This run uses the IHP SG13G2 PDK with a modified .lib file. The gates' delay, capacitance and power values were changed, so the results differ from those of the original IHP SG13G2. The other PDK files (.lef, .gds, wire RC) are unchanged.

## config.mk

```make
export PLATFORM = ihp-sg13g2
export DESIGN_NAME = vpe_accum_rf
export DESIGN_NICKNAME = d
export VERILOG_FILES = /design/src/rtl/vpe_accum_rf.sv
export SDC_FILE = /design/constraint.sdc
export NUM_CORES = 2
export LEC_CHECK = 0
export CAP_MARGIN = 20
export CORE_AREA = 20 20 632 635
export CTS_BUF_LIST = sg13g2_buf_4
export DETAILED_ROUTE_END_ITERATION = 10
export DIE_AREA = 0 0 652 655
export DONT_BUFFER_PORTS = 1
export HOLD_SLACK_MARGIN = 0.02
export LIB_FILES = /design/modified/sg13g2_stdcell_typ_1p20V_25C.lib
export PLACE_DENSITY = 0.9
export SLEW_MARGIN = 10
export SYNTH_ARGS = -nofsm -noshare
export SYNTH_HDL_FRONTEND = slang
export SYNTH_SLANG_ARGS = --single-unit
```

## constraint.sdc

```tcl
create_clock -name clk -period 3.2 [get_ports clk]
set_input_delay 0.64 -clock clk [delete_from_list [all_inputs] [get_ports clk]]
set_output_delay 0.64 -clock clk [all_outputs]
set_load 0.01 [all_outputs]
```

## src/rtl/vpe_accum_rf.sv

```systemverilog
// Vector accumulator register file: 32 x 64-bit entries fed by a two-stage op pipeline, plus a readout FSM.
// Optional macro VPE_ACC_SAT_EN makes the accumulate op saturate each lane instead of wrapping.
module vpe_accum_rf (
  input  logic        clk,
  input  logic        rst,
  input  logic [63:0] i_data,
  input  logic        i_data_v,
  input  logic        i_en_relu,
  input  logic [4:0]  i_rf_idx,
  input  logic [1:0]  i_rf_mux,
  input  logic        i_clr,
  input  logic        i_rd_start,
  input  logic [4:0]  i_rd_base,
  input  logic [5:0]  i_rd_len,
  input  logic        i_rd_ready,
  output logic [63:0] o_rd_data,
  output logic        o_rd_v,
  output logic        o_rd_busy,
  output logic        o_rd_done
);

  typedef enum logic [1:0] {IDLE, READ, DONE} rdState_e;

  logic [63:0] mem_q [32];
  logic [31:0] valid_q;

  logic        s1Valid_q;
  logic [1:0]  s1Op_q;
  logic [4:0]  s1Idx_q;
  logic [63:0] s1New_q;
  logic [63:0] s1Old_q;
  logic [63:0] s1Old_d;
  logic [63:0] reluData;
  logic [63:0] wrData;
  logic        wrEn;

  rdState_e    state_q, state_d;
  logic [4:0]  rdAddr_q, rdAddr_d;
  logic [5:0]  rdCnt_q, rdCnt_d;
  logic [63:0] rdData_q, rdData_d;
  logic        rdV_q, rdV_d;
  logic        rdAccept;
  logic [4:0]  loadAddr;
  logic [63:0] loadData;

  function automatic logic [7:0] laneOp(input logic [1:0] op, input logic [7:0] oldL,
                                        input logic [7:0] newL);
    logic [8:0] sum;
    logic [7:0] res;
    sum = {oldL[7], oldL} + {newL[7], newL};
    case (op)
      2'b01: begin
`ifdef VPE_ACC_SAT_EN
        if (sum[8] != sum[7]) res = sum[8] ? 8'h80 : 8'h7F;
        else                  res = sum[7:0];
`else
        res = sum[7:0];
`endif
      end
      2'b10:   res = ($signed(newL) > $signed(oldL)) ? newL : oldL;
      default: res = newL;
    endcase
    return res;
  endfunction

  always_comb begin
    reluData = '0;
    wrData   = '0;
    for (int k = 0; k < 8; k++) begin
      reluData[8*k +: 8] = (i_en_relu && i_data[8*k+7]) ? 8'h00 : i_data[8*k +: 8];
      wrData[8*k +: 8]   = laneOp(s1Op_q, s1Old_q[8*k +: 8], s1New_q[8*k +: 8]);
    end
  end

  // A clear or reset at this edge discards the stage-2 op, so it never writes.
  assign wrEn = s1Valid_q && (s1Op_q != 2'b11) && !i_clr && !rst;

  always_comb begin
    if (wrEn && (s1Idx_q == i_rf_idx)) s1Old_d = wrData;
    else if (valid_q[i_rf_idx])        s1Old_d = mem_q[i_rf_idx];
    else                               s1Old_d = '0;
  end

  always_ff @(posedge clk) begin
    if (rst) begin
      s1Valid_q <= 1'b0;
      valid_q   <= '0;
    end else begin
      s1Valid_q <= i_data_v && !i_clr;
      if (i_clr)     valid_q <= '0;
      else if (wrEn) valid_q[s1Idx_q] <= 1'b1;
    end
  end

  always_ff @(posedge clk) begin
    s1Op_q  <= i_rf_mux;
    s1Idx_q <= i_rf_idx;
    s1New_q <= reluData;
    s1Old_q <= s1Old_d;
    if (wrEn) mem_q[s1Idx_q] <= wrData;
  end

  // Readout beats see the same-edge stage-2 write and the same-edge clear.
  assign rdAccept = (state_q == READ) && rdV_q && i_rd_ready;
  assign loadAddr = rdAccept ? (rdAddr_q + 5'd1) : rdAddr_q;

  always_comb begin
    if (i_clr)                                loadData = '0;
    else if (wrEn && (s1Idx_q == loadAddr))   loadData = wrData;
    else if (valid_q[loadAddr])               loadData = mem_q[loadAddr];
    else                                      loadData = '0;
  end

  always_comb begin
    state_d  = state_q;
    rdAddr_d = rdAddr_q;
    rdCnt_d  = rdCnt_q;
    rdData_d = rdData_q;
    rdV_d    = rdV_q;
    case (state_q)
      IDLE: begin
        if (i_rd_start) begin
          rdAddr_d = i_rd_base;
          rdCnt_d  = i_rd_len;
          rdV_d    = 1'b0;
          state_d  = (i_rd_len == 6'd0) ? DONE : READ;
        end
      end
      READ: begin
        if (!rdV_q) begin
          rdData_d = loadData;
          rdV_d    = 1'b1;
        end else if (i_rd_ready) begin
          if (rdCnt_q == 6'd1) begin
            state_d  = DONE;
            rdV_d    = 1'b0;
            rdData_d = '0;
          end else begin
            rdAddr_d = loadAddr;
            rdCnt_d  = rdCnt_q - 6'd1;
            rdData_d = loadData;
          end
        end
      end
      DONE:    state_d = IDLE;
      default: state_d = IDLE;
    endcase
  end

  always_ff @(posedge clk) begin
    if (rst) begin
      state_q  <= IDLE;
      rdAddr_q <= '0;
      rdCnt_q  <= '0;
      rdData_q <= '0;
      rdV_q    <= 1'b0;
    end else begin
      state_q  <= state_d;
      rdAddr_q <= rdAddr_d;
      rdCnt_q  <= rdCnt_d;
      rdData_q <= rdData_d;
      rdV_q    <= rdV_d;
    end
  end

  assign o_rd_data = rdData_q;
  assign o_rd_v    = rdV_q;
  assign o_rd_busy = (state_q != IDLE);
  assign o_rd_done = (state_q == DONE);

endmodule

```

## ihp-sg13g2_excerpts/config.mk

```make
# From ihp-sg13g2/config.mk (excerpt)
# The design's config.mk overrides what is set with ?=.
export DONT_USE_CELLS += \
sg13g2_lgcp_1 \
sg13g2_sighold \
sg13g2_slgcp_1 \
sg13g2_dfrbp_2
export CORE_MARGIN ?= 17.5
export PLACE_DENSITY ?= 0.65
export MIN_ROUTING_LAYER    ?= Metal2
export MAX_ROUTING_LAYER    ?= Metal5
```

## ihp-sg13g2_excerpts/tech.lef

```lef
# From ihp-sg13g2/lef/sg13g2_tech.lef (excerpt)
LAYER Metal2
  TYPE ROUTING ;
  DIRECTION VERTICAL ;
  PITCH 0.48 ;
  WIDTH 0.20 ;
END Metal2
LAYER Metal3
  TYPE ROUTING ;
  DIRECTION HORIZONTAL ;
  PITCH 0.42 ;
  WIDTH 0.20 ;
END Metal3
LAYER Metal4
  TYPE ROUTING ;
  DIRECTION VERTICAL ;
  PITCH 0.48 ;
  WIDTH 0.20 ;
END Metal4
LAYER Metal5
  TYPE ROUTING ;
  DIRECTION HORIZONTAL ;
  PITCH 0.42 ;
  WIDTH 0.20 ;
END Metal5
# From ihp-sg13g2/lef/sg13g2_stdcell.lef (excerpt)
SITE CoreSite
  CLASS CORE ;
  SIZE 0.48 BY 3.78 ;
END CoreSite
```

## ihp-sg13g2_excerpts/setRC.tcl

```tcl
# From ihp-sg13g2/setRC.tcl (excerpt)
# kohm/um and pF/um, for estimates until the routed wires are extracted.
set_layer_rc -layer Metal2 -resistance 2.53519E-03 -capacitance 1.69121E-04
set_layer_rc -layer Metal3 -resistance 1.54329E-03 -capacitance 1.82832E-04
set_layer_rc -layer Metal4 -resistance 6.31424E-04 -capacitance 1.66454E-04
set_layer_rc -layer Metal5 -resistance 6.84051E-04 -capacitance 8.57431E-05
set_wire_rc -signal -resistance 2.07259E-03 -capacitance 1.73072E-04
set_wire_rc -clock -resistance 2.48603E-03 -capacitance 1.44812E-04
```

## ihp-sg13g2_excerpts/modified/cells.lib

```liberty
/* Modified .lib (not the original IHP SG13G2 values) */
/* Excerpt of the modified library that the flow read. It holds, for a selection of cell families,
   the type with the most total area after synthesis. It also covers part of the worst setup path
   after synthesis. Delay tables are given for some arcs of that path, cut to the rows and columns
   near its slews and loads. Of an arc's conditions, only those that set its delay on the path are
   kept. Further tables are examples, with their first few index points only. Everything else is
   left out. */
/* /design/modified/sg13g2_stdcell_typ_1p20V_25C.lib (modified) */
library (sg13g2_stdcell_typ_1p20V_25C) {
  delay_model : table_lookup;
  capacitive_load_unit (1,pf);
  leakage_power_unit : "1pW";
  time_unit : "1ns";
  voltage_unit : "1V";
  nom_voltage : 1.2;
  power_lut_template (POWER_7x7ds1) {
    variable_1 : input_transition_time;
    variable_2 : total_output_net_capacitance;
  }
  lu_table_template (TIMING_DELAY_7x7ds1) {
    variable_1 : input_net_transition;
    variable_2 : total_output_net_capacitance;
  }
  power_lut_template (passive_POWER_7x1ds1) {
    variable_1 : input_transition_time;
  }
  cell (sg13g2_a221oi_1) {
    area : 14.5152;
    cell_leakage_power : 303.084;
    pin (Y) {
      direction : "output";
      function : "!((A1*A2)+(B1*B2)+C1)";
    }
    pin (A1) {
      direction : "input";
      capacitance : 0.00252157;
    }
    pin (A2) {
      direction : "input";
      capacitance : 0.0025521;
    }
    pin (B1) {
      direction : "input";
      capacitance : 0.00248585;
    }
    pin (B2) {
      direction : "input";
      capacitance : 0.0025675;
    }
    pin (C1) {
      direction : "input";
      capacitance : 0.00242752;
    }
  }
  cell (sg13g2_a22oi_1) {
    area : 10.8486;
    pin (Y) {
      direction : "output";
      function : "!((A1*A2)+(B1*B2))";
      timing () {
        related_pin : "B2";
        timing_sense : negative_unate;
        timing_type : combinational;
        when : "(A1 * !A2)";
        cell_rise (TIMING_DELAY_7x7ds1) {
          index_1 ("0.0186, 0.0966");
          index_2 ("0.001, 0.0234");
          values ( \
            "0.061096, 0.226615", \
            "0.0958979, 0.270816" \
          );
        }
      }
    }
    pin (A1) {
      direction : "input";
      capacitance : 0.00263807;
    }
    pin (A2) {
      direction : "input";
      capacitance : 0.00263134;
    }
    pin (B1) {
      direction : "input";
      capacitance : 0.00258219;
    }
    pin (B2) {
      direction : "input";
      capacitance : 0.00256308;
    }
  }
  cell (sg13g2_and2_1) {
    area : 9.072;
    cell_leakage_power : 262.835;
    pin (X) {
      direction : "output";
      function : "(A*B)";
      timing () {
        related_pin : "A";
        timing_sense : positive_unate;
        timing_type : combinational;
        cell_rise (TIMING_DELAY_7x7ds1) {
          index_1 ("0.0186, 0.0966, 0.174");
          index_2 ("0.001, 0.0234");
          values ( \
            "0.0556899, 0.113469", \
            "0.0827292, 0.141326", \
            "0.100473, 0.159764" \
          );
        }
      }
    }
    pin (A) {
      direction : "input";
      capacitance : 0.00239001;
    }
    pin (B) {
      direction : "input";
      capacitance : 0.00238395;
    }
  }
  cell (sg13g2_buf_1) {
    area : 7.2576;
    cell_leakage_power : 264.761;
    pin (X) {
      direction : "output";
      function : "A";
    }
    pin (A) {
      direction : "input";
      capacitance : 0.00226339;
    }
  }
  cell (sg13g2_buf_8) {
    area : 23.5872;
    pin (X) {
      direction : "output";
      function : "A";
      timing () {
        related_pin : "A";
        timing_sense : positive_unate;
        timing_type : combinational;
        cell_rise (TIMING_DELAY_7x7ds1) {
          index_1 ("0.0186, 0.0966, 0.174");
          index_2 ("0.001, 0.1872");
          values ( \
            "0.0776599, 0.178908", \
            "0.130213, 0.233096", \
            "0.164404, 0.270016" \
          );
        }
      }
    }
    pin (A) {
      direction : "input";
      capacitance : 0.00856578;
    }
  }
  cell (sg13g2_dfrbpq_1) {
    area : 48.9888;
    cell_leakage_power : 1015.93;
    pin (Q) {
      direction : "output";
      function : "IQ";
      timing () {
        related_pin : "CLK";
        timing_sense : non_unate;
        timing_type : rising_edge;
        cell_rise (TIMING_DELAY_7x7ds1) {
          index_1 ("0.0186, 0.0966, 0.174");
          index_2 ("0.001, 0.0234, 0.039");
          values ( \
            "0.142244, 0.201616, 0.241034", \
            "0.176434, 0.236329, 0.275852", \
            "0.199792, 0.259578, 0.299091" \
          );
        }
      }
    }
    pin (CLK) {
      direction : "input";
      capacitance : 0.00229883;
      internal_power () {
        rise_power (passive_POWER_7x1ds1) {
          index_1 ("0.0186, 0.0966");
          values ( \
            "0.00629668, 0.00607648" \
          );
        }
      }
    }
    pin (D) {
      direction : "input";
      capacitance : 0.00117828;
    }
    pin (RESET_B) {
      direction : "input";
      capacitance : 0.00422193;
    }
    ff (IQ,IQN) {
      clear : "RESET_B'";
      clocked_on : "CLK";
      next_state : "D";
    }
  }
  cell (sg13g2_inv_1) {
    area : 5.4432;
    cell_leakage_power : 78.124;
    pin (Y) {
      direction : "output";
      function : "!(A)";
      timing () {
        related_pin : "A";
        timing_sense : negative_unate;
        timing_type : combinational;
        cell_rise (TIMING_DELAY_7x7ds1) {
          index_1 ("0.0186, 0.0966, 0.174");
          index_2 ("0.001, 0.0234, 0.039");
          values ( \
            "0.0213873, 0.0882928, 0.133262", \
            "0.0414267, 0.132474, 0.179236", \
            "0.0514377, 0.167471, 0.219686" \
          );
        }
      }
    }
    pin (A) {
      direction : "input";
      capacitance : 0.00249468;
    }
  }
  cell (sg13g2_mux2_1) {
    area : 18.144;
    pin (X) {
      direction : "output";
      function : "(!S*A0)+(S*A1)";
      timing () {
        related_pin : "A1";
        timing_sense : positive_unate;
        timing_type : combinational;
        cell_fall (TIMING_DELAY_7x7ds1) {
          index_1 ("0.0186, 0.0966, 0.174");
          index_2 ("0.001, 0.0234");
          values ( \
            "0.137731, 0.243911", \
            "0.182719, 0.290301", \
            "0.216833, 0.327432" \
          );
        }
      }
    }
    pin (A0) {
      direction : "input";
      capacitance : 0.00244688;
    }
    pin (A1) {
      direction : "input";
      capacitance : 0.00253846;
    }
    pin (S) {
      direction : "input";
      capacitance : 0.00444427;
    }
  }
  cell (sg13g2_mux4_1) {
    area : 38.1024;
    cell_leakage_power : 1101.99;
    pin (X) {
      direction : "output";
      function : "(A0*(!S0*!S1))+(A1*(S0*!S1))+(A2*(!S0*S1))+(A3*(S0*S1))";
      internal_power () {
        related_pin : "S1";
        rise_power (POWER_7x7ds1) {
          index_1 ("0.0186, 0.0966");
          index_2 ("0.001, 0.0234");
          values ( \
            "0.00371823, 0.00386784", \
            "0.00386493, 0.00404614" \
          );
        }
      }
    }
    pin (A0) {
      direction : "input";
      capacitance : 0.00244851;
    }
    pin (A1) {
      direction : "input";
      capacitance : 0.00242857;
    }
    pin (A2) {
      direction : "input";
      capacitance : 0.00244732;
    }
    pin (A3) {
      direction : "input";
      capacitance : 0.00250167;
    }
    pin (S0) {
      direction : "input";
      capacitance : 0.00725893;
    }
    pin (S1) {
      direction : "input";
      capacitance : 0.00441588;
    }
  }
  cell (sg13g2_nand2_1) {
    area : 7.2576;
    cell_leakage_power : 149.492;
    pin (Y) {
      direction : "output";
      function : "!(A*B)";
      timing () {
        related_pin : "B";
        timing_sense : negative_unate;
        timing_type : combinational;
        cell_fall (TIMING_DELAY_7x7ds1) {
          index_1 ("0.0186, 0.0966");
          index_2 ("0.001, 0.0234");
          values ( \
            "0.0375152, 0.137147", \
            "0.063873, 0.176614" \
          );
        }
      }
    }
    pin (A) {
      direction : "input";
      capacitance : 0.00251076;
    }
    pin (B) {
      direction : "input";
      capacitance : 0.00259096;
    }
  }
  cell (sg13g2_nor2_1) {
    area : 7.2576;
    cell_leakage_power : 144.287;
    pin (Y) {
      direction : "output";
      function : "!(A+B)";
    }
    pin (A) {
      direction : "input";
      capacitance : 0.00252376;
    }
    pin (B) {
      direction : "input";
      capacitance : 0.00242282;
    }
  }
  cell (sg13g2_nor3_2) {
    area : 16.3296;
    pin (Y) {
      direction : "output";
      function : "!(A+B+C)";
      timing () {
        related_pin : "B";
        timing_sense : negative_unate;
        timing_type : combinational;
        cell_rise (TIMING_DELAY_7x7ds1) {
          index_1 ("0.0186, 0.0966, 0.174");
          index_2 ("0.001, 0.0468, 0.078");
          values ( \
            "0.052405, 0.21821, 0.329382", \
            "0.0722873, 0.241775, 0.353387", \
            "0.0840821, 0.262987, 0.374811" \
          );
        }
      }
    }
    pin (A) {
      direction : "input";
      capacitance : 0.00478054;
    }
    pin (B) {
      direction : "input";
      capacitance : 0.00477399;
    }
    pin (C) {
      direction : "input";
      capacitance : 0.00462464;
    }
  }
  cell (sg13g2_o21ai_1) {
    area : 9.072;
    cell_leakage_power : 264.678;
    pin (Y) {
      direction : "output";
      function : "!((A1+A2)*B1)";
      timing () {
        related_pin : "B1";
        timing_sense : negative_unate;
        timing_type : combinational;
        when : "(!A1 * A2)";
        cell_fall (TIMING_DELAY_7x7ds1) {
          index_1 ("0.0186, 0.0966");
          index_2 ("0.001, 0.0234, 0.039");
          values ( \
            "0.0287005, 0.117896, 0.178304", \
            "0.0482396, 0.155011, 0.216328" \
          );
        }
      }
      internal_power () {
        related_pin : "B1";
        rise_power (POWER_7x7ds1) {
          index_1 ("0.0186, 0.0966, 0.174");
          index_2 ("0.001, 0.0234, 0.039");
          values ( \
            "0.0012083, 0.00157471, 0.00156927", \
            "0.00109887, 0.00140631, 0.00143412", \
            "0.00120466, 0.00130311, 0.00140039" \
          );
        }
      }
    }
    pin (A1) {
      direction : "input";
      capacitance : 0.00350641;
    }
    pin (A2) {
      direction : "input";
      capacitance : 0.00347422;
    }
    pin (B1) {
      direction : "input";
      capacitance : 0.00333802;
    }
  }
  cell (sg13g2_or2_1) {
    area : 9.072;
    cell_leakage_power : 194.173;
    pin (X) {
      direction : "output";
      function : "(A+B)";
      timing () {
        related_pin : "A";
        timing_sense : positive_unate;
        timing_type : combinational;
        cell_rise (TIMING_DELAY_7x7ds1) {
          index_1 ("0.0186, 0.0966, 0.174");
          index_2 ("0.001, 0.0234, 0.039");
          values ( \
            "0.065949, 0.143139, 0.193956", \
            "0.109431, 0.187233, 0.238111", \
            "0.137471, 0.216291, 0.267122" \
          );
        }
      }
    }
    pin (A) {
      direction : "input";
      capacitance : 0.00254281;
    }
    pin (B) {
      direction : "input";
      capacitance : 0.00236603;
    }
  }
  cell (sg13g2_tiehi) {
    area : 7.2576;
    cell_leakage_power : 83.0345;
    pin (L_HI) {
      direction : "output";
      function : "1";
    }
  }
  cell (sg13g2_xnor2_1) {
    area : 14.5152;
    cell_leakage_power : 268.778;
    pin (Y) {
      direction : "output";
      function : "!(A^B)";
      timing () {
        related_pin : "B";
        timing_sense : non_unate;
        timing_type : combinational;
        cell_rise (TIMING_DELAY_7x7ds1) {
          index_1 ("0.0186, 0.0966, 0.174");
          index_2 ("0.001, 0.0234");
          values ( \
            "0.0532682, 0.203637", \
            "0.0852462, 0.244332", \
            "0.105301, 0.283062" \
          );
        }
      }
    }
    pin (A) {
      direction : "input";
      capacitance : 0.00410391;
    }
    pin (B) {
      direction : "input";
      capacitance : 0.00371447;
    }
  }
}
```

(results with the modified .lib)
Word level (Yosys, flattened, before mapping). Memories as Yosys holds them, arrays and structs flattened. Index checks and enable logic that the tools add are counted.

Flip-flop bits (word level): 246. RAM bits: 2048. Input port bits: 89. Output and inout bits: 67. Word-level logic and storage cells: 138. Memories: 1.

$add $sub $neg: 10. $lt $le $gt $ge: 12. Equality and inequality tests: 14. Mux-type cells: 54. Bitwise operators: 1. Reduce and logical (&&, ||, !) cells: 28.

Memory list: mem_q (depth 32, bits a word 64, read ports 2, clocked after Yosys merged registers in 0, write ports 1, RTL line 24) `logic [63:0] mem_q [32];`.

Operator list (number): $mux W64 (8); $pmux W8 S2 (8); $add A8 B8 Y8 (8); $gt A8 B8 Y1 (8); $mux W8 (8); $or A32 B32 Y32 (1); $mux W5 (5); $mux W6 (4); $lt A5 B6 Y1 const B (3); $logic_and A1 B1 Y1 (17); $ne A2 B2 Y1 const B (6); $pmux W6 S2 (1); $bmux W1 S5 (2); $eq A5 B5 Y1 (2); $mux W2 (5); $pmux W5 S2 (1); $mux W1 (9); $eq A6 B1 Y1 const B (1); $logic_not A6 Y1 (1); $sub A6 B1 Y6 const B (1); $add A5 B1 Y5 const B (1); $demux W1 S5 (1); $ge A5 B1 Y1 const B (1); $reduce_and A5 Y1 (1); 11 further kinds (16).

Longest topological paths before layout.
Word-level depth: 12. Depth in mapped cells: 18. Mapped depth without buffers: 9.

Worst setup path after synthesis. OpenSTA, ideal clock, no wires.

Kind: input port to flip-flop. From: input port i_rd_ready. To: register rdData_q[44] (netlist: o_rd_data[44]). Setup time: 0.114 ns. Arrival time: 2.496 ns. Data required time: 3.086 ns. Setup slack: 0.590 ns. Stages: 13. Buffers on the path: 5. Cells stage by stage: nand2_1 -> buf_4 -> nor3_2 -> buf_8 -> xnor2_1 -> buf_8 -> buf_8 -> buf_8 -> mux4_1 -> mux4_1 -> mux2_1 -> a22oi_1 -> o21ai_1.

Longest elaborated chain between the ends: 10. Elaborated cells between the ends (all ways): 15. Classes of those cells: eq/ne (2); mux (9); reduce/logical (3); memory (1).

Ends and longest elaborated chain: start: declaration (RTL line 15) `input logic i_rd_ready,`; $logic_and A1 B1 Y1 (RTL line 104) `assign rdAccept = (state_q == READ) && rdV_q && i_rd_ready;`; $mux W5 (RTL line 105) `assign loadAddr = rdAccept ? (rdAddr_q + 5'd1) : rdAddr_q;`; $bmux W1 S5 (RTL line 110) `else if (valid_q[loadAddr]) loadData = mem_q[loadAddr];`; $mux W1 (implied by the code) (RTL line 110); $mux W64 (RTL line 110); $mux W64 (RTL line 109) `else if (wrEn && (s1Idx_q == loadAddr)) loadData = wrData;`; $mux W64 (RTL line 108) `if (i_clr) loadData = '0;`; $mux W64 (RTL line 134) `if (rdCnt_q == 6'd1) begin`; $mux W64 (RTL line 133) `end else if (i_rd_ready) begin`; $mux W64 (RTL line 130) `if (!rdV_q) begin`; end signal: assignment (RTL line 161) `rdData_q <= rdData_d;`; end: declaration (RTL line 40) `logic [63:0] rdData_q, rdData_d;`.

Parallel ways exist; a longest one is shown, timed or not. The select of a mux whose other input is x is not followed. A chain may end at the register's enable or synchronous reset.

Worst setup path after layout.
From: input port rst. To: memory mem_q[26][43].

Longest elaborated chain between the ends: 4.

Ends and longest elaborated chain: start: declaration (RTL line 5) `input logic rst,`; $logic_not A1 Y1 (RTL line 76) `assign wrEn = s1Valid_q && (s1Op_q != 2'b11) && !i_clr && !rst;`; $logic_and A1 B1 Y1 (RTL line 76); $mux W1 (RTL line 100) `if (wrEn) mem_q[s1Idx_q] <= wrData;`; $mux W1 (implied by the code) (RTL line 100); end: declaration (RTL line 24).

No other way between the ends.

Use of the excerpt's cells after synthesis.
Instances and area: dfrbpq_1 (number 2294, area 112380.3 µm²); mux4_1 (number 765, area 29148.3 µm²); o21ai_1 (number 2719, area 24666.8 µm²); nand2_1 (number 2622, area 19029.4 µm²); mux2_1 (number 660, area 11975.0 µm²); buf_1 (number 890, area 6459.3 µm²); a221oi_1 (number 265, area 3846.5 µm²); buf_8 (number 114, area 2688.9 µm²); nor2_1 (number 314, area 2278.9 µm²); and2_1 (number 164, area 1487.8 µm²); a22oi_1 (number 118, area 1280.1 µm²); inv_1 (number 186, area 1012.4 µm²); xnor2_1 (number 46, area 667.7 µm²); or2_1 (number 50, area 453.6 µm²); nor3_2 (number 2, area 32.7 µm²); tiehi (number 1, area 7.3 µm²); types not in the excerpt (22) (number 2337, area 24547.0 µm²); total (number 13547, area 241962.1 µm²).

Slew, load and delay along the worst setup path after synthesis. OpenSTA, ideal clock, no wires.

Kind: input port to flip-flop. Arrival at the input port: 0.6400 ns.

Arc by arc: nand2_1 (timing arc B->Y, transitions rise->fall, input slew 0.0000 ns, fanout 1, load 0.0036 pF, arc delay 0.0422 ns, arrival at the output 0.6822 ns); buf_4 (timing arc A->X, transitions fall->fall, input slew 0.0424 ns, fanout 10, load 0.0306 pF, arc delay 0.1313 ns, arrival at the output 0.8135 ns); nor3_2 (timing arc B->Y, transitions fall->rise, input slew 0.0536 ns, fanout 1, load 0.0087 pF, arc delay 0.0895 ns, arrival at the output 0.9030 ns); buf_8 (timing arc A->X, transitions rise->rise, input slew 0.0792 ns, fanout 8, load 0.0266 pF, arc delay 0.1326 ns, arrival at the output 1.0356 ns); xnor2_1 (timing arc B->Y, transitions rise->rise, input slew 0.0409 ns, fanout 1, load 0.0087 pF, arc delay 0.1150 ns, arrival at the output 1.1506 ns); buf_8 (timing arc A->X, transitions rise->rise, input slew 0.1174 ns, fanout 4, load 0.0348 pF, arc delay 0.1582 ns, arrival at the output 1.3088 ns); buf_8 (timing arc A->X, transitions rise->rise, input slew 0.0486 ns, fanout 9, load 0.0739 pF, arc delay 0.1378 ns, arrival at the output 1.4466 ns); buf_8 (timing arc A->X, transitions rise->rise, input slew 0.0704 ns, fanout 10, load 0.0742 pF, arc delay 0.1528 ns, arrival at the output 1.5994 ns); mux4_1 (timing arc S0->X, transitions rise->fall, input slew 0.0716 ns, fanout 1, load 0.0024 pF, arc delay 0.3221 ns, arrival at the output 1.9216 ns); mux4_1 (timing arc A2->X, transitions fall->fall, input slew 0.0522 ns, fanout 1, load 0.0025 pF, arc delay 0.2685 ns, arrival at the output 2.1901 ns); mux2_1 (timing arc A1->X, transitions fall->fall, input slew 0.0541 ns, fanout 1, load 0.0025 pF, arc delay 0.1654 ns, arrival at the output 2.3555 ns); a22oi_1 (timing arc B2->Y, transitions fall->rise, input slew 0.0492 ns, fanout 1, load 0.0034 pF, arc delay 0.0931 ns, arrival at the output 2.4486 ns); o21ai_1 (timing arc B1->Y, transitions rise->fall, input slew 0.0892 ns, fanout 1, load 0.0012 pF, arc delay 0.0473 ns, arrival at the output 2.4958 ns).

Arrival time: 2.4958 ns. Data required time: 3.0860 ns. Setup slack: 0.5901 ns.

(results with the modified .lib)
==> impl_metrics.py <==
metrics = {
    "timing": {
        "post-route-period-util_pct": 102,
        "hold_viol": 29,
        "clock_skew_ns": 0.0707,
        "setup_violations": 9,
        "max_freq_mhz": 306,
        "worstMarginPinSlew_ns": 0.857,
        "relSlewSlack_pct": 65.8,
        "min_period_ns": 3.27,
        "setup_ws_ns": -0.0650,
        "drv_fanout": 2,
        "finalMaxSlewViolations": 0,
        "holdWs_ns": -0.309,
    },
    "clock_tree": {
        "insertion_delay_ns": 1.19,
        "cts_num_sinks": 2294,
        "clock_path_buffers": 4,
        "root_buffer": "buf_4",
        "cts_made_buffers": 435,
        "path_clk_slew_ns": 0.08,
        "htree_num_levels": 6,
        "cts_tree": "done",
    },
    "global_route": {
        "grt-ovfl-total": 0,
        "grt_usage_pct": 21.0,
        "grt_max_degree": 149,
        "antenna_found_initial": 6,
        "grt_pass1_wl_mm": 1030,
        "first_global_vias": 119000,
    },
    "synthesis": {
        "ys.flop_type": "dfrbpq_1",
        "synthMuxAreaShare_pct": 17.0,
        "netlist.top_cell.by_area": "dfrbpq_1",
        "synth-xor-area-share_pct": 0.402,
        "yosysWarnings": 1,
        "synth_area_leaders": "dfrbpq_1, mux4_1, o21ai_1, nand2_1, mux2_1",
        "synth.most_common_cell": "o21ai_1",
        "ys_ff_latch": 2294,
        "synth_comb_area_leader": "multiplexers",
        "synth_compound_area_share_pct": 14.6,
        "synth_cells": 13500,
        "synth_common_cells": "o21ai_1, nand2_1, dfrbpq_1",
        "ys_seq_area_share_pct": 46.4,
        "synth_simple_gate_area_share_pct": 13.8,
        "synth_area_um2": 242000,
        "synth_top_area_share_pct": 46.4,
        "syn_avg_cell_area_um2": 17.9,
        "synth_cell_types": 38,
    },
    "die": {
        "io_pins": 156,
        "fp-row-count": 161,
        "die_width_um": 652,
        "start_util_pct": 65.0,
        "dieHeight_um": 655,
        "tapCellCount": 0,
        "core_area_um2": 372000,
        "dieArea_um2": 427000,
    },
    "outcome": {
        "violations": "hold timing, fanout limit, setup timing",
        "status": "finished, violations left",
    },
    "critical_path": {
        "crit_top_cell": "buf_1",
        "crit_required_ns": 4.23,
        "r2r_setup_slack_ns": -0.03,
        "r2r-end": "o_rd_data[36]",
        "r2r-start": "state_q[0]",
        "crit_type": "in -> reg",
        "reg2reg_depth": 13,
        "cp_num_buf_inv": 6,
        "crit_arrival_ns": 4.30,
        "crit_fanout": 8,
        "crit_path_max_incr_delay_ns": 0.71,
        "crit_chain": "dlygate4sd3_1 -> buf_1 -> buf_1 -> nor2_1 -> nand3_1 -> nor3_1 -> nand2_1 -> buf_8 -> buf_2 -> buf_1 -> o21ai_1",
        "path_delay_family": "buffers and inverters",
        "cpMaxStageDelayCell": "dlygate4sd3_1",
        "endpoint_kind": "flip-flop",
        "crit_path_start_kind": "input pin",
    },
    "routing": {
        "via_per_inst": 7.59,
        "drtIter0Drc": 16900,
        "drc": 0,
        "wl_per_cell_um": 42.7,
        "via_count": 131000,
        "wl_metal4_mm": 133,
        "wl_mm": 735,
        "ant_nets": 0,
        "wl_metal3_mm": 299,
        "dr.pass1.iters": 5,
        "wl_metal2_mm": 285,
    },
    "place": {
        "dp_hpwl_mm": 519,
        "dp.cells": 16400,
        "place_ws_ns": -1.41,
        "place_congestion": 0.582,
        "io_buffers": 0,
    },
    "pwr": {
        "leakage_uw": 13.8,
        "peakVddDrop_mv": 7.10,
        "cellPowerDensity_nw_per_um2": 138,
    },
    "min_path": {
        "hp-class": "in -> reg",
        "whs_endpoint": "s1Idx_q[3]",
        "min_from": "i_rf_idx[3]",
        "holdPathStages": 0,
    },
    "finish": {
        "fillers": 13900,
        "drive_gt1_share_pct": 7.50,
        "regArea_um2": 112000,
        "multi_input_comb_area_um2": 111000,
        "syn_to_final_growth_pct": 13.1,
        "final_util_pct": 73.5,
        "final_cells": 17200,
        "num-nets-final": 17100,
    },
    "run": {
        "max_cap_violations": 0,
    },
}
## cell usage in the layout (no fill, tap or decap), drive strengths merged
cell type / instances
a21o: 131
a21oi: 418
a221oi: 265
a22oi: 118
and2: 164
and3: 22
and4: 25
antennanp: 9
buf: 2769
dfrbpq: 2294
dlygate4sd3: 159
inv: 408
mux2: 660
mux4: 765
nand2: 2623
nand2b: 241
nand3: 248
nand3b: 102
nand4: 89
nor2: 314
nor2b: 71
nor3: 100
nor4: 64
o21ai: 2719
or2: 50
or3: 20
or4: 20
tiehi: 2294
xnor2: 46
xor2: 21
## flip-flops by register name, summed over array words and instances, names as in the netlist, 2 cells and up
register,flops
rdCnt_q,6
mem_q,2048
valid_q,32
o_rd_data,64
rdAddr_q,5
s1Op_q,2
s1New_q,64
s1Old_q,64
s1Idx_q,5
state_q,2
## metrics by stage
stage               total power (uW)  hold WS (ns)  instance area (um2)  TNS [ns]
floorplan                      26000         0.247               259000         0
global placement               27400         0.256               263000    -56.47
detailed placement             27600         0.262               263000    -68.27
CTS                            36700        0.0250               273000         0
global route                   38500       -0.0702               274000    -0.175
finish                         37700        -0.309               274000    -0.190
## power by group
part	switching, uW	internal (uW)	total [uW]
sequential	320	22200	22500
combinational	3610	1590	5210
clock	7070	2870	9950
total	11000	26700	37700
## worst register-to-register path, stage by stage, from the launching register on
cell and delay [ns]:
dfrbpq_1 0.26, nand2b_1 0.17, buf_8 0.20, nor3_1 0.24
buf_1 0.27, nand2_1 0.13, xor2_1 0.30, buf_2 0.34
buf_2 0.37, nor2_1 0.08, o21ai_1 0.06, nand4_1 0.38
buf_4 0.26, nand3_1 0.06
## cells by family after synthesis
| family | Yosys count |
|---|---|
| AO/OA/AOI/OAI | 3651 |
| multiplexers | 1425 |
| buffers and inverters | 1956 |
| AND/OR/NAND/NOR | 4153 |
| other | 1 |
| flip-flops | 2294 |
| XOR/XNOR | 67 |
## layout make-up
cell class / instances / area share (%)
sequential: 2294 / 41.1
multi-input combinational: 9296 / 40.5
timing repair buffer: 2463 / 9.01
tie: 2294 / 6.08
clock buffer: 465 / 2.47
clock inverter: 221 / 0.495
inverter: 187 / 0.374
antenna: 9 / 0.0179
## timing repair
action / 4_1_cts / 5_1_grt
setup buffers: 9 / 7
resized for setup: 7 / 33
endpoints found under the setup margin: 42 / 132
endpoints found under the hold margin: 126 / 10
hold buffers: 150 / 9
pin swaps: 2 / 6
gates cloned: 0 / 0
## how the worst max path moves through the flow
| stage | from | end | slack (ns) | cells past startpoint |
|---|---|---|---|---|
| finish | rst | mem_q[26][43] | -0.07 | 11 |
| global route | state_q[0] | o_rd_data[36] | -0.05 | 16 |
| CTS | state_q[0] | o_rd_data[6] | 0.002 | 12 |
| detailed placement | i_rf_idx[2] | s1Old_q[32] | -1.41 | 11 |
| global placement | i_rf_idx[2] | s1Old_q[28] | -1.35 | 11 |
| floorplan | i_rd_ready | o_rd_data[44] | 0.59 | 13 |
## per-layer routing
metal | up-vias | GRT usage (%) | share of wire (%)
Metal4 | 1349 | 7.06 | 18
Metal2 | 59800 | 46.5 | 39
Metal3 | 14400 | 31.5 | 41
Metal1 | 55300 | - | -
Metal5 | - | 1.05 | 2.4
(Power assumes the default switching activity.)
